## src/rtl/sync_reg_arb.sv

```systemverilog
// Round-robin arbiter feeding one shared SYNC_REG crossing from NCH in_clk-domain sources.
// One holding slot per channel; grants are paced GAP cycles apart so the crossing handshake is never overrun.
module sync_reg_arb #(
    parameter int NCH = 4,
    parameter int DW  = 16,
    parameter int GAP = 8,
    localparam int CW = $clog2(NCH)
) (
    input  logic              in_clk,
    input  logic              reset,
    input  logic [NCH-1:0]    req_strobe,
    input  logic [NCH*DW-1:0] req_data,
    input  logic              ovfl_clr,
    output logic [NCH-1:0]    pend,
    output logic [NCH-1:0]    ovfl,
    output logic              sr_strobe,
    output logic [CW+DW-1:0]  sr_reg,
    output logic              idle
);

    localparam int GW = $clog2(GAP);

    typedef enum logic {IDLE, HOLD} state_t;

    state_t         state;
    logic [GW-1:0]  cnt;
    logic [CW-1:0]  last;
    logic [DW-1:0]  slot [NCH];

    logic           grant;
    logic           grant_found;
    logic [CW-1:0]  grant_idx;
    logic [CW-1:0]  idx;
    logic [NCH-1:0] grant_vec;
    logic [NCH-1:0] ovfl_set;

    // First pending channel after 'last', wrapping; k == NCH wraps back onto 'last' itself.
    always_comb begin
        grant_found = 1'b0;
        grant_idx   = last;
        idx         = last;
        for (int k = 1; k <= NCH; k++) begin
            idx = last + CW'(k);
            if (!grant_found && pend[idx]) begin
                grant_found = 1'b1;
                grant_idx   = idx;
            end
        end
        grant = (state == IDLE) && grant_found;
        for (int i = 0; i < NCH; i++) begin
            grant_vec[i] = grant && (grant_idx == CW'(i));
            ovfl_set[i]  = req_strobe[i] && pend[i] && !grant_vec[i];
        end
    end

    always_ff @(posedge in_clk or posedge reset) begin
        if (reset) begin
            pend <= '0;
            ovfl <= '0;
            for (int i = 0; i < NCH; i++) begin
                slot[i] <= '0;
            end
        end else begin
            for (int i = 0; i < NCH; i++) begin
                // A repost in the grant cycle refills the slot the grant is emptying.
                if (req_strobe[i] && (!pend[i] || grant_vec[i])) begin
                    slot[i] <= req_data[i*DW +: DW];
                    pend[i] <= 1'b1;
                end else if (grant_vec[i]) begin
                    pend[i] <= 1'b0;
                end
            end
            ovfl <= (ovfl & ~{NCH{ovfl_clr}}) | ovfl_set;
        end
    end

    // Loading GAP-2 makes HOLD last GAP-1 cycles, so grants land exactly GAP cycles apart.
    always_ff @(posedge in_clk or posedge reset) begin
        if (reset) begin
            state     <= IDLE;
            cnt       <= '0;
            last      <= CW'(NCH - 1);
            sr_strobe <= 1'b0;
            sr_reg    <= '0;
        end else begin
            sr_strobe <= 1'b0;
            case (state)
                IDLE: begin
                    if (grant) begin
                        sr_strobe <= 1'b1;
                        sr_reg    <= {grant_idx, slot[grant_idx]};
                        last      <= grant_idx;
                        cnt       <= GW'(GAP - 2);
                        state     <= HOLD;
                    end
                end
                HOLD: begin
                    if (cnt == '0) begin
                        state <= IDLE;
                    end else begin
                        cnt <= cnt - 1'b1;
                    end
                end
                default: state <= IDLE;
            endcase
        end
    end

    assign idle = (state == IDLE) && (pend == '0);

endmodule
```

## config.mk

```make
export PLATFORM = asap7
export DESIGN_NAME = sync_reg_arb
export DESIGN_NICKNAME = d
export VERILOG_FILES = /design/src/rtl/sync_reg_arb.sv
export SDC_FILE = /design/constraint.sdc
export NUM_CORES = 1
export LEC_CHECK = 0
export ABC_AREA = 1
export BUFFER_PORTS_ARGS = -buffer_cell BUFx2_ASAP7_75t_R
export CAP_MARGIN = 20
export CELL_PAD_IN_SITES_DETAIL_PLACEMENT = 0
export CELL_PAD_IN_SITES_GLOBAL_PLACEMENT = 1
export CORE_ASPECT_RATIO = 0.75
export CORE_UTILIZATION = 47
export CORNER = BC
export CTS_CLUSTER_SIZE = 40
export DETAILED_ROUTE_END_ITERATION = 12
export PLACE_DENSITY = 0.82
export SETUP_SLACK_MARGIN = 40.0
export SYNTH_ARGS = -nofsm -noshare
export SYNTH_HDL_FRONTEND = slang
export SYNTH_SLANG_ARGS = --single-unit
```

## constraint.sdc

```tcl
# times in ps, capacitances in fF
create_clock -name in_clk -period 370 [get_ports in_clk]
set_input_delay 74 -clock in_clk [delete_from_list [all_inputs] [get_ports in_clk]]
set_output_delay 74 -clock in_clk [all_outputs]
set_load 3 [all_outputs]
```

## asap7_excerpts/config.mk

```make
# Some lines of asap7/config.mk
# A value set with ?= is a default, which the design's own settings replace.
export DONT_USE_CELLS          = *x1p*_ASAP7* *xp*_ASAP7*
export DONT_USE_CELLS          += SDF* ICG*
export PLACE_DENSITY ?= 0.60
export MIN_ROUTING_LAYER       ?= M2
export MIN_CLK_ROUTING_LAYER   ?= M4
export MAX_ROUTING_LAYER       ?= M7
```

## asap7_excerpts/tech.lef

```lef
# Some lines of asap7/lef/asap7_tech_1x_201209.lef
LAYER M1
  TYPE ROUTING ;
  DIRECTION VERTICAL ;
  PITCH 0.036 ;
  WIDTH 0.018 ;
END M1
LAYER M2
  TYPE ROUTING ;
  DIRECTION HORIZONTAL ;
  WIDTH 0.018 ;
  PITCH 0.045 0.036 ;
END M2
LAYER M3
  TYPE ROUTING ;
  DIRECTION VERTICAL ;
  PITCH 0.036 ;
  WIDTH 0.018 ;
END M3
LAYER M4
  TYPE ROUTING ;
  DIRECTION HORIZONTAL ;
  PITCH 0.048 ;
  WIDTH 0.024 ;
END M4
LAYER M5
  TYPE ROUTING ;
  DIRECTION VERTICAL ;
  PITCH 0.048 ;
  WIDTH 0.024 ;
END M5
LAYER M6
  TYPE ROUTING ;
  DIRECTION HORIZONTAL ;
  PITCH 0.064 ;
  WIDTH 0.032 ;
END M6
LAYER M7
  TYPE ROUTING ;
  DIRECTION VERTICAL ;
  PITCH 0.064 ;
  WIDTH 0.032 ;
  TYPE ROUTING ;
  DIRECTION VERTICAL ;
END M7
# Some lines of asap7/lef/asap7sc7p5t_28_R_1x_220121a.lef
SITE asap7sc7p5t
  CLASS CORE ;
  SIZE 0.054 BY 0.270 ;
END asap7sc7p5t
```

## asap7_excerpts/setRC.tcl

```tcl
# Some lines of asap7/setRC.tcl
# Resistance in kohm and capacitance in fF, per um of wire. Final timing uses extracted values instead.
set_layer_rc -layer M2 -resistance 4.62311E-02 -capacitance 1.84542E-01
set_layer_rc -layer M3 -resistance 3.63251E-02 -capacitance 1.53955E-01
set_layer_rc -layer M4 -resistance 2.03083E-02 -capacitance 1.89434E-01
set_layer_rc -layer M5 -resistance 1.93005E-02 -capacitance 1.71593E-01
set_layer_rc -layer M6 -resistance 1.18619E-02 -capacitance 1.76146E-01
set_layer_rc -layer M7 -resistance 1.25311E-02 -capacitance 1.47030E-01
set_wire_rc -signal -resistance 3.23151E-02 -capacitance 1.73323E-01
set_wire_rc -clock -resistance 5.13971E-02 -capacitance 1.44549E-01
```

## asap7_excerpts/cells.lib

```liberty
/* Parts of the Liberty data used for synthesis and timing (excerpt, values as in the source). It
   holds, for a selection of cell families, the type with the most instances after synthesis (run
   1). It also covers part of the worst setup path after layout (run 1). Some of that path's arcs
   have their delay table, with only the index points near the path's slews and loads. The other
   tables are samples, cut to their first index points. Units and nominal conditions, the same in
   each file, are given once. Everything else is left out. */
/* asap7/lib/NLDM/asap7sc7p5t_AO_RVT_FF_nldm_211120.lib.gz */
library (asap7sc7p5t_AO_RVT_FF_nldm_211120) {
  delay_model : table_lookup;
  capacitive_load_unit (1,ff);
  leakage_power_unit : "1pW";
  time_unit : "1ps";
  voltage_unit : "1V";
  nom_temperature : 0;
  nom_voltage : 0.77;
  operating_conditions (PVT_0P77V_0C) {
    process : 1;
    temperature : 0;
    voltage : 0.77;
  }
  lu_table_template (delay_template_7x7_x1) {
    variable_1 : input_net_transition;
    variable_2 : total_output_net_capacitance;
  }
  power_lut_template (power_template_7x7_x1) {
    variable_1 : input_transition_time;
    variable_2 : total_output_net_capacitance;
  }
  cell (AO21x1_ASAP7_75t_R) {
    area : 0.08748;
    pin (Y) {
      direction : output;
      function : "(A1 * A2) + (B)";
      timing () {
        related_pin : "A2";
        timing_sense : positive_unate;
        timing_type : combinational;
        cell_fall (delay_template_7x7_x1) {
          index_1 ("10, 20, 40");
          index_2 ("0.72, 1.44, 2.88");
          values ( \
            "14.8948, 17.0571, 20.8193", \
            "17.4909, 19.6835, 23.4778", \
            "21.1703, 23.4258, 27.2584" \
          );
        }
      }
    }
    pin (A1) {
      direction : input;
      capacitance : 0.620008;
    }
    pin (A2) {
      direction : input;
      capacitance : 0.634173;
    }
    pin (B) {
      direction : input;
      capacitance : 0.634463;
    }
  }
  cell (AOI21x1_ASAP7_75t_R) {
    area : 0.11664;
    leakage_power () {
      value : 80.7926;
    }
    pin (Y) {
      direction : output;
      function : "(!A1 * !B) + (!A2 * !B)";
      internal_power () {
        related_pin : "B";
        when : "(!A1 * !A2)";
        rise_power (power_template_7x7_x1) {
          index_1 ("5, 10");
          index_2 ("0.36, 0.72");
          values ( \
            "0.3248, 0.329582", \
            "0.319334, 0.321987" \
          );
        }
      }
    }
    pin (A1) {
      direction : input;
      capacitance : 1.23979;
    }
    pin (A2) {
      direction : input;
      capacitance : 1.08977;
    }
    pin (B) {
      direction : input;
      capacitance : 1.24162;
    }
  }
}
/* asap7/lib/NLDM/asap7sc7p5t_INVBUF_RVT_FF_nldm_220122.lib.gz */
library (asap7sc7p5t_INVBUF_RVT_FF_nldm_211120) {
  cell (INVx1_ASAP7_75t_R) {
    area : 0.04374;
    leakage_power () {
      value : 32.6162;
    }
    pin (Y) {
      direction : output;
      function : "!A";
    }
    pin (A) {
      direction : input;
      capacitance : 0.683716;
    }
  }
}
/* asap7/lib/NLDM/asap7sc7p5t_SIMPLE_RVT_FF_nldm_211120.lib.gz */
library (asap7sc7p5t_SIMPLE_RVT_FF_nldm_250407) {
  lu_table_template (delay_template_7x7) {
    variable_1 : input_net_transition;
    variable_2 : total_output_net_capacitance;
  }
  cell (NAND3x1_ASAP7_75t_R) {
    area : 0.16038;
    pin (Y) {
      direction : output;
      function : "(!A) + (!B) + (!C)";
      timing () {
        related_pin : "B";
        timing_sense : negative_unate;
        timing_type : combinational;
        cell_fall (delay_template_7x7) {
          index_1 ("5, 10");
          index_2 ("2.88, 5.76");
          values ( \
            "10.7867, 16.4619", \
            "11.9068, 17.6037" \
          );
        }
      }
    }
    pin (A) {
      direction : input;
      capacitance : 1.42068;
    }
    pin (B) {
      direction : input;
      capacitance : 1.38196;
    }
    pin (C) {
      direction : input;
      capacitance : 1.33341;
    }
  }
  cell (NOR2x2_ASAP7_75t_R) {
    area : 0.1458;
    pin (Y) {
      direction : output;
      function : "(!A * !B)";
      timing () {
        related_pin : "A";
        timing_sense : negative_unate;
        timing_type : combinational;
        cell_fall (delay_template_7x7) {
          index_1 ("20, 40, 80");
          index_2 ("1.44, 2.88");
          values ( \
            "10.7156, 13.02", \
            "13.7775, 16.8085", \
            "17.9366, 21.8517" \
          );
        }
      }
    }
    pin (A) {
      direction : input;
      capacitance : 2.10831;
    }
    pin (B) {
      direction : input;
      capacitance : 2.22658;
    }
  }
  cell (XNOR2x2_ASAP7_75t_R) {
    area : 0.16038;
    pin (Y) {
      direction : output;
      function : "(A * B) + (!A * !B)";
      timing () {
        related_pin : "A";
        timing_sense : non_unate;
        timing_type : combinational;
        cell_rise (delay_template_7x7) {
          index_1 ("10, 20, 40, 80");
          index_2 ("5.76, 11.52");
          values ( \
            "28.2302, 35.9698", \
            "30.26, 37.9975", \
            "33.1683, 40.911", \
            "37.3655, 45.1078" \
          );
        }
      }
    }
    pin (A) {
      direction : input;
      capacitance : 1.08224;
    }
    pin (B) {
      direction : input;
      capacitance : 1.01434;
    }
  }
}
/* asap7/lib/NLDM/asap7sc7p5t_SEQ_RVT_FF_nldm_220123.lib */
library (asap7sc7p5t_SEQ_RVT_FF_nldm_220123) {
  lu_table_template (delay_template_7x7) {
    variable_1 : input_net_transition;
    variable_2 : total_output_net_capacitance;
  }
  power_lut_template (passive_power_template_7x1) {
    variable_1 : input_transition_time;
  }
  cell (DFFASRHQNx1_ASAP7_75t_R) {
    area : 0.37908;
    leakage_power () {
      value : 190.671;
    }
    pin (QN) {
      direction : output;
      function : "IQN";
      timing () {
        related_pin : "CLK";
        timing_sense : non_unate;
        timing_type : rising_edge;
        cell_rise (delay_template_7x7) {
          index_1 ("10, 20, 40");
          index_2 ("1.44, 2.88");
          values ( \
            "42.001, 47.8334", \
            "44.7092, 50.5411", \
            "48.6359, 54.4694" \
          );
        }
      }
    }
    pin (CLK) {
      direction : input;
      capacitance : 0.503152;
      internal_power () {
        when : "(!D * !RESETN * !SETN * !QN)";
        rise_power (passive_power_template_7x1) {
          index_1 ("5, 10");
          values ( \
            "0.3345, 0.32966" \
          );
        }
      }
    }
    pin (D) {
      direction : input;
      capacitance : 0.623429;
    }
    pin (RESETN) {
      direction : input;
      capacitance : 0.802909;
    }
    pin (SETN) {
      direction : input;
      capacitance : 1.16446;
    }
    ff (IQN,IQNN) {
      clear : "!SETN";
      clocked_on : "CLK";
      next_state : "!D";
      preset : "!RESETN";
    }
  }
}
```

The excerpt's cells in the synthesized netlist (run 1)
instances and area
  cell                           count  total area (um^2)
  AOI21x1                        126    14.697
  INVx1                          107    4.680
  DFFASRHQNx1                    97     36.771
  NOR2x2                         27     3.937
  AO21x1                         21     1.837
  NAND3x1                        3      0.481
  XNOR2x2                        1      0.160
  types not in the excerpt (18)  269    29.656
  all cells                      651    92.218

Worst setup path after layout (run 1), arc by arc
Extracted parasitics: loads include the wires, and delays are computed at the effective capacitance, not at the whole load.

launch
  path kind = reg2reg
  clock arrival at the launching flip-flop = 48.7 ps

arc by arc
  cell         pins       edges         input wire delay (ps)  input transition (ps)  load (fF)  cell delay (ps)  arrival at the output (ps)
  DFFASRHQNx1  CLK -> QN  rise -> rise  0.0                    20.2                   2.05       47.2             95.9
  BUFx3        A -> Y     rise -> rise  0.0                    22.4                   14.40      27.3             123.2
  XNOR2x2      A -> Y     rise -> rise  2.6                    35.1                   6.18       32.6             158.5
  NOR2x2       A -> Y     rise -> fall  0.7                    23.8                   2.64       13.3             172.5
  AOI21x1      B -> Y     fall -> rise  0.2                    14.4                   6.94       26.0             198.7
  BUFx3        A -> Y     rise -> rise  0.5                    46.9                   2.62       21.6             220.7
  NAND3x1      B -> Y     rise -> fall  0.2                    9.8                    4.45       14.7             235.6
  NAND2x2      A -> Y     fall -> rise  0.4                    34.0                   3.93       19.6             255.7
  BUFx3        A -> Y     rise -> rise  0.5                    22.8                   37.79      41.5             297.7
  NAND2x1      B -> Y     rise -> fall  12.9                   94.9                   0.71       10.6             321.2
  AO21x1       A2 -> Y    fall -> fall  0.1                    18.3                   1.84       20.1             341.4
  AOI21x1      A1 -> Y    fall -> rise  0.3                    13.2                   0.73       8.5              350.3

end of the path
  data arrival time = 350.3 ps
  data required time = 406.7 ps
  slack = 56.4 ps

==> impl_results.md, run 1 <==
* Status: complete, no violations
* Relative slew slack at 45.5%
* Io pins at 99
* Int Power at 586 µW
* Pin count of the biggest net entering global routing at 37
* Initial Util at 48.1%
* Required time of the critical path at 407 ps
* Worst Setup End Kind: flop
* Min cycle time layout at 314 ps
* Top cells by area, synth: DFFASRHQNx1 (40%), AOI21x1 (16%), NOR3x1 (11%)
* Register share of total power at 47.2%
* Max VDD drop at 3.19 mV
* Share of layout cells above drive strength 1 at 23.5%
* P&R area growth vs syn at 15.8%
* Unrepaired setup endpoints after global routing: no
* Prevailing post-synth register cell: DFFASRHQNx1
* Maximum clock frequency at 3190 MHz
* Final wirelength at 1.84 mm
* Final setup TNS at 0 ps
* CTS HTree Levels at 3
* Comb pwr share at 25.0%
* Residual DRC count at 0
* CP max FO at 31
* Avg WL per Cell at 1.97 µm
* Reg clk slew, reported paths at 23 ps
* Synth Register Bits at 97
* Hold path depth at 2
* Gr ovfl total at 0
* Antenna cells at 0
* Full die area at 257 µm²
* Sequential share of the synthesized area at 39.9%
* Clk pwr share at 27.8%
* Cell Area, Synth at 92.2 µm²
* Synthesis Warnings at 1
* Worst skew pair latency at 50 ps
* Path depth of the worst reg2reg path at 11
* Final RePlAce weighted congestion at 0.600
* Max FFs per register at 64
* Critical-path top delay cell: DFFASRHQNx1
* Leak at 50.8 nW
* GR Util All Layers at 9.00%
* ANT nets after route at 0
* Hold Fails Final Rpt at 0
* Rows at 44
* DRT iter0 DRCs at 105
* NumNets Final at 913
* Worst setup SP type: flop
* Synth area leader: DFFASRHQNx1
* Core Box Area at 192 µm²
* Die W at 18.2 µm
* Via count at 6017
* Synth top area share at 39.9%
* Switch share at 34.7%
* Worst min path class: primary input to flop
* Post-synth cell types at 25
* Clock Tree Buf Depth at 2
* Finished Core Util at 55.7%
* Gate Count Post-Synth at 651
* Critical Path Stages at 11
* Maxcap violations at 0
* Final Max Slew Viols at 0
* Most common library cells after synthesis: AOI21x1 (126), INVx1 (107), DFFASRHQNx1 (97), NOR3x1 (64), NAND2x1 (61)
* Crit path cell chain: BUFx3, XNOR2x2, NOR2x2, AOI21x1, BUFx3, NAND3x1, NAND2x2, BUFx3, NAND2x1, AO21x1, AOI21x1
* I/O Buffers at 98
* Syn avg cell area at 0.142 µm²
* WS Path Type: flop to flop
* Vias in the first global route at 5858
* Die Ht at 14.1 µm
* Hold_buf cts at 0
* Worst setup margin at 56.4 ps
* CTS Sinks at 97
* Critical path buffers and inverters at 3
* Worst Tran Pin Value at 174 ps
* Most common cell in the netlist: AOI21x1
* Fin crit share at 84.8%
* Via density at 6.44
* CP top delay family: buffers and inverters
* Skew final at 3.62 ps
* Psw at 312 µW
* P per Cell Area at 8410 nW/µm²
* TritonCTS clock tree: done
* Ys async rst share at 100%
* Final setup vio count at 0
* Root buffer cell: BUFx4
* Largest stage delay, worst path at 47 ps
* Dpl hpwl at 1.46 mm
* Most used cell, CP: BUFx3
* Wire length of the first global-routing pass at 2.91 mm
* Worst slack, placed at 48.9 ps
* Inserted Clock Buffers at 9
* 1st-pass router iterations at 3
* CP arrival at 350 ps
[placed cells by master (no fill, tap or decap), types with 2 or more instances in the layout]
cell,instances
OAI21x1,14
NOR2x2,27
AND3x1,2
BUFx4,9
INVx1,106
BUFx12,2
AO22x1,2
AO21x1,21
BUFx3,20
INVx3,2
NOR3x1,64
NOR2x1,52
NAND3x1,3
BUFx6f,3
BUFx2,99
INVx2,6
NAND2x2,7
DFFASRHQNx1,97
NAND2x1,61
OAI22x1,2
TIEHIx1,97
AND2x2,19
AOI21x1,126
[cell type report]
| class | instances | area, µm² |
|---|---|---|
| fill | 1020 | 85.1 |
| multi-input combinational | 403 | 46.7 |
| sequential | 97 | 36.8 |
| timing repair buffer | 122 | 9.45 |
| inverter | 112 | 4.99 |
| tie | 97 | 4.24 |
| tap | 88 | 2.57 |
| clock buffer | 12 | 1.46 |
| clock inverter | 4 | 0.598 |
[worst reg2reg max path: cells and delay by family, from the launching register on]
family	cells	stage delay (ps)
AOI/OAI and AO/OA	3	55
buffers and inverters	3	91
xor gates and xnor gates	1	35
and+or+nand+nor	4	73
DFF	1	47
[power groups by stage]
stage,Clock [mW],Sequential (mW),Combinational (mW)
after detailed placement,0,0.434,0.225
after CTS,0.252,0.424,0.226
after global placement,0,0.434,0.222
after floorplan,0,0.430,0.178
after global routing,0.262,0.426,0.237
final,0.249,0.424,0.224
[cell families (layout without fill, tap and decap cells)]
family	Yosys count	count (layout)	share of synthesized area, %
compound gates	167	167	20.7
simple gates	235	235	29.7
other cells	1	97	0.0474
flops	97	97	39.9
xor+xnor	1	1	0.174
buf+inv	150	250	9.45
[through the flow]
stage          instances  total power [mW]  hold slack, ps  instance area, µm²
6_report             935             0.898            29.2                 107
5_1_grt              935             0.926            26.3                 107
4_1_cts              932             0.902            27.8                 106
3_5_place_dp         916             0.659            39.1                 104
3_3_place_gp         916             0.656            39.4                 104
2_1_floorplan        747             0.608            37.8                96.4
[worst paths after layout]
kind	slack, ps	endpoint	from
max	56	sr_reg[0]	last[0]
min	29	ovfl[2]	ovfl_clr
max reg2reg	56	sr_reg[0]	last[0]
min reg2reg	40	ovfl[2]	ovfl[2]
max in group asynchronous	246	ovfl[1]	reset
min in group asynchronous	44	ovfl[2]	reset
[per-layer routing]
metal / track usage [%] / wire length [µm]
M4: 2.67 / 146
M6: 0 / 0
M2: 22.1 / 751
M3: 17.1 / 879
M7: 0 / 0
M5: 2.32 / 60
[what timing repair did]
action / CTS / global route
resized for setup: 0 / 1
setup endpoints to repair: 0 / 28
setup buffers: 0 / 3
(Power assumes the default switching activity.)
==> run 2, diff against run 1 <==
- ABC_AREA: 1 -> 0
- CORE_UTILIZATION: 47 -> 45
- PLACE_DENSITY: 0.82 -> 0.81
- clock period: 370 -> 330 ps (I/O delays scaled with it)
==> impl_results.md, run 2 <==
* Status: complete, no violations
* Core Box Area at 151 µm²
* Cell Area, Synth at 70.2 µm²
* Final wirelength at 1.58 mm
* Final Max Slew Viols at 0
* Hold Fails Final Rpt at 0
* Initial Util at 46.4%
* Unrepaired setup endpoints after global routing: no
* Ys async rst share at 100%
* Vias in the first global route at 4684
* Gr ovfl total at 0
* R2R setup slack at 39 ps
* P per Cell Area at 28600 nW/µm²
* P&R area growth vs syn at 20.9%
* Syn avg cell area at 0.148 µm²
* Skew final at 3.51 ps
* Path depth of the worst reg2reg path at 7
* Psw at 947 µW
* R2r endpoint: slot[34]
* 1st-pass router iterations at 4
* Switch share at 39.0%
* ANT nets after route at 0
* Clock Tree Buf Depth at 2
* Sequential share of the synthesized area at 52.4%
* Full die area at 210 µm²
* Synthesis Warnings at 1
* I/O Buffers at 98
* CTS HTree Levels at 3
* Synth Register Bits at 97
* Via count at 5066
* Root buffer cell: BUFx4
* CP max FO at 34
* CP endpoint: slot[34]
* TritonCTS clock tree: done
* Worst slack, placed at 50.9 ps
* Fin crit share at 88.1%
* Top cells by area, synth: DFFASRHQNx1 (52%), AO21x1 (8.2%), NAND2x1 (6.2%)
* Required time of the critical path at 365 ps
* Share of layout cells above drive strength 1 at 28.4%
* Int Power at 1.48 mW
* Largest stage delay, worst path at 59 ps
* Critical path buffers and inverters at 1
* Worst min path class: primary input to flop
* Worst skew pair latency at 49 ps
* Io pins at 99
* Synth area leader: DFFASRHQNx1
* Worst setup margin at 39.2 ps
* Final RePlAce weighted congestion at 0.558
* Die Ht at 12.8 µm
* Relative slew slack at 48.7%
* Leak at 38.5 nW
* Comb pwr share at 50.0%
* Pin count of the biggest net entering global routing at 44
* Clk pwr share at 12.6%
* CP top delay family: compound AO/OA/AOI/OAI gates
* DRT iter0 DRCs at 130
* Post-synth cell types at 31
* Inserted Clock Buffers at 9
* Most common cell in the netlist: DFFASRHQNx1
* Min cycle time layout at 291 ps
* Worst Setup End Kind: flop
* Dpl hpwl at 1.19 mm
* Leading cell type in the layout, fill and taps excluded: BUFx2
* Reg clk slew, reported paths at 21 ps
* Gate Count Post-Synth at 475
* CTS Sinks at 97
* # fillers at 882
* WS Path Type: flop to flop
* PostCTS Resize Cnt at 0
* Critical-path top delay cell: DFFASRHQNx1
* GR Util All Layers at 9.39%
* Max FFs per register at 64
* Final setup TNS at 0 ps
* NumNets Final at 735
* Worst Tran Pin Value at 164 ps
* Maxcap violations at 0
* Critical Path Stages at 7
* Wire length of the first global-routing pass at 2.46 mm
* Maximum clock frequency at 3440 MHz
* Worst setup SP type: flop
* Synth top area share at 52.4%
* Prevailing post-synth register cell: DFFASRHQNx1
* Register share of total power at 37.4%
* Final setup vio count at 0
* Avg WL per Cell at 2.11 µm
* CP Launch Point: last[1]
* CP arrival at 326 ps
* Worst r2r src: last[1]
* Die W at 16.4 µm
* Crit path cell chain: NOR2x1, AO21x1, AO221x1, BUFx6f, AND3x1, OAI21x1, OA22x2
* Max VDD drop at 6.94 mV
* Via density at 6.78
* Residual DRC count at 0
* Rows at 39
* Most common library cells after synthesis: DFFASRHQNx1 (97), INVx1 (67), AO21x1 (66), NAND2x1 (50), AND3x1 (35)
* Commonest non-fill, non-tap cells in the layout: BUFx2 (98), DFFASRHQNx1 (97), TIEHIx1 (97), INVx1 (66), AO21x1 (66)
* Antenna cells at 0
==> run 2: changes by cell type in the layout (fill, tap and decap cells not counted), moves of 8 or more <==
| cell | previous run | this run |
|---|---|---|
| AO21x1 | 21 | 66 |
| AND2x2 | 19 | 11 |
| BUFx3 | 20 | 6 |
| NOR3x1 | 64 | 0 |
| AO21x2 | 0 | 20 |
| AOI21x1 | 126 | 18 |
| INVx1 | 106 | 66 |
| AND3x1 | 2 | 35 |
| OAI21x1 | 14 | 1 |
| NOR2x2 | 27 | 0 |
| AO32x1 | 0 | 16 |
| NOR2x1 | 52 | 19 |
| OA22x2 | 0 | 16 |
| NAND2x1 | 61 | 50 |
==> run 2: layer usage <==
metal,up-vias,routed length [µm],global-route usage (%)
M7,-,0,0
M6,0,0,0
M5,0,53,2.56
M4,67,201,3.76
M3,353,701,16.1
M2,2770,620,24.4
M1,1876,-,-
==> run 2: cell families after synthesis <==
group,Yosys count,synth area share (%)
compound gates,152,23.5
buf+inv,97,7.75
flops,97,52.4
other cells,1,0.0623
simple gates,128,16.3
==> run 2: final cells by class <==
cell class,count,area (µm²),area share (%)
clock buffer,14,1.97,2.32
clock inverter,2,0.175,0.206
inverter,71,3.21,3.78
multi-input combinational,280,27.9,32.9
tie,97,4.24,5.00
timing repair buffer,108,8.25,9.73
tap,78,2.27,2.68
sequential,97,36.8,43.4
==> run 2: how the worst min path moves through the flow <==
stage / from / end / slack [ps] / depth (start not counted)
4_1_cts: req_data[12] / slot[60] / 25 / 2
3_3_place_gp: sr_reg[16] / sr_reg[16] / 41 / 1
6_report: req_data[11] / slot[59] / 26 / 2
5_1_grt: req_data[12] / slot[60] / 24 / 2
2_1_floorplan: sr_reg[16] / sr_reg[16] / 38 / 1
3_5_place_dp: sr_reg[16] / sr_reg[16] / 40 / 1
==> run 2: per-stage QoR <==
step / utilization [%] / hold slack [ps] / std cells / power (mW) / area, µm²
after global routing: 56.1 / 23.7 / 747 / 2.51 / 84.8
after CTS: 55.9 / 24.9 / 745 / 2.42 / 84.5
after global placement: 54.5 / 40.7 / 729 / 2.11 / 82.4
after detailed placement: 54.5 / 40.5 / 729 / 2.12 / 82.4
final: 56.1 / 26.2 / 747 / 2.43 / 84.8
after floorplan: - / 38.2 / 571 / 1.94 / 74.4
==> run 2: power by group through the flow <==
stage	clock network [mW]	registers [mW]	logic (mW)
6_report	0.307	0.908	1.21
5_1_grt	0.321	0.920	1.27
3_5_place_dp	0	0.920	1.20
2_1_floorplan	0	0.894	1.05
3_3_place_gp	0	0.917	1.19
4_1_cts	0.310	0.907	1.21
==> run 2: timing repair <==
item	4_1_cts	5_1_grt
hold buffers	0	0
hold endpoints to repair	0	0
setup endpoints to repair	0	29
setup buffers	0	2
==> run 3, diff against run 2 <==
- PLACE_DENSITY: 0.81 -> 0.86
==> impl_results.md, run 3 (synthesized netlist as in run 2, its figures left out) <==
* TritonCTS clock tree: done
* Via density at 6.94
* GR Util All Layers at 9.48%
* Status: complete, no violations
* Fin crit share at 84.6%
* Max VDD drop at 6.25 mV
* Placed cell count at 728
* CTS Sinks at 97
* Core Box Area at 151 µm²
* Hold Fails Final Rpt at 0
* Final setup TNS at 0 ps
* CP arrival at 314 ps
* Crit path cell chain: NOR2x1, AO21x1, AO221x1, BUFx6f, AND3x1, OAI21x1, OA22x2
* PostCTS Resize Cnt at 0
* # fillers at 813
* Hold_buf cts at 0
* Critical path buffers and inverters at 1
* Skew final at 3.42 ps
* Full die area at 210 µm²
* P per Cell Area at 28200 nW/µm²
* CTS HTree Levels at 3
* Worst Tran Pin Value at 132 ps
* Worst setup margin at 50.7 ps
* Antenna cells at 0
* Pin count of the biggest net entering global routing at 37
* Final RePlAce weighted congestion at 0.579
* 1st-pass router iterations at 4
* Commonest non-fill, non-tap cells in the layout: BUFx2 (99), DFFASRHQNx1 (97), TIEHIx1 (97), INVx1 (66), AO21x1 (66)
* CP max FO at 34
* Maximum clock frequency at 3580 MHz
* Die W at 16.4 µm
* Wire length of the first global-routing pass at 2.49 mm
* Reg clk slew, reported paths at 20 ps
* Avg WL per Cell at 2.15 µm
* Worst Setup End Kind: flop
* Leading cell type in the layout, fill and taps excluded: BUFx2
* Root buffer cell: BUFx4
* Largest stage delay, worst path at 58 ps
* Worst min path class: primary input to flop
* Unrepaired setup endpoints after global routing: no
* Required time of the critical path at 365 ps
* Critical-path top delay cell: DFFASRHQNx1
* Residual DRC count at 0
* CP top delay family: compound AO/OA/AOI/OAI gates
* I/O Buffers at 98
* Gr ovfl total at 0
* Max FFs per register at 64
* Relative slew slack at 58.9%
* Final wirelength at 1.60 mm
* DRT iter0 DRCs at 95
* Share of layout cells above drive strength 1 at 28.0%
* Worst slack, placed at 52.2 ps
* Dpl hpwl at 1.20 mm
* NumNets Final at 734
* Total power at 2.37 mW
* Post-Layout Cell Count at 743
* Clock Tree Buf Depth at 2
* Inserted Clock Buffers at 9
* Via count at 5160
* WS Path Type: flop to flop
* Final setup vio count at 0
* Post-layout instance area at 84.1 µm²
* Register area at 36.8 µm²
* Worst skew pair latency at 49 ps
* ANT nets after route at 0
* Io pins at 99
* Post-CTS Repair Setup Buffers at 0
* Die Ht at 12.8 µm
* Vias in the first global route at 4730
* Min cycle time layout at 279 ps
* Multi-input gate area at 27.9 µm²
* Leak at 37.7 nW
* Final Max Slew Viols at 0
* Initial Util at 46.4%
* Maxcap violations at 0
* P&R area growth vs syn at 19.8%
* Worst setup SP type: flop
* Rows at 39
* Placed inst area at 82.3 µm²
[run 3: cell types whose count changed in the layout (fill, tap and decap cells not counted)]
| cell | delta |
|---|---|
| BUFx12 | -3 |
| INVx4 | -2 |
| BUFx2 | +1 |
| BUFx3 | -1 |
| BUFx8 | +1 |
[run 3: routing by layer]
| metal | routed length [µm] | vias up | share of wire [%] | global-route usage [%] |
|---|---|---|---|---|
| M7 | 0 | - | 0 | 0 |
| M6 | 0 | 0 | 0 | 0 |
| M5 | 47 | 0 | 2.9 | 2.44 |
| M4 | 218 | 63 | 14 | 3.73 |
| M3 | 714 | 427 | 45 | 16.5 |
| M2 | 616 | 2799 | 39 | 24.5 |
| M1 | - | 1871 | - | - |
[run 3: path summary, 6_finish.rpt]
kind / startpoint / end / slack, ps / depth (start not counted)
max in group asynchronous: reset / slot[5] / 217 / 3
hold reg to reg: sr_reg[16] / sr_reg[16] / 41 / 1
setup reg to reg: last[1] / slot[34] / 51 / 7
setup / recovery: last[1] / slot[34] / 51 / 7
min in group asynchronous: reset / sr_reg[5] / 31 / 2
hold / removal: req_data[11] / slot[59] / 27 / 2
[run 3: area by class of cell]
| class | instances | share of cell area (%) |
|---|---|---|
| Clock buffer | 13 | 1.80 |
| Inverter | 71 | 3.81 |
| Multi-Input combinational cell | 280 | 33.2 |
| Sequential cell | 97 | 43.7 |
| Tap cell | 78 | 2.70 |
| Tie cell | 97 | 5.05 |
| Timing Repair Buffer | 107 | 9.71 |
[run 3: worst reg2reg max path, delay by kind of cell (launching register included)]
family / cells / stage delay, ps
AOI/OAI and AO/OA: 4 / 125
DFF: 1 / 58
and+or+nand+nor: 2 / 51
buffers and inverters: 1 / 30
[run 3: metrics by stage]
stage               utilization (%)  hold WS (ps)
global placement               54.4          40.6
floorplan                         -          38.2
global route                   55.6          24.6
CTS                            55.4          26.5
finish                         55.6          27.2
detailed placement             54.4          40.6
[run 3: where the power goes]
part / total (mW) / switching [mW] / internal, mW / leakage, nW
sequential: 0.910 / 0.168 / 0.742 / 11.4
clock: 0.246 / 0.136 / 0.110 / 1.19
combinational: 1.21 / 0.629 / 0.582 / 25.1
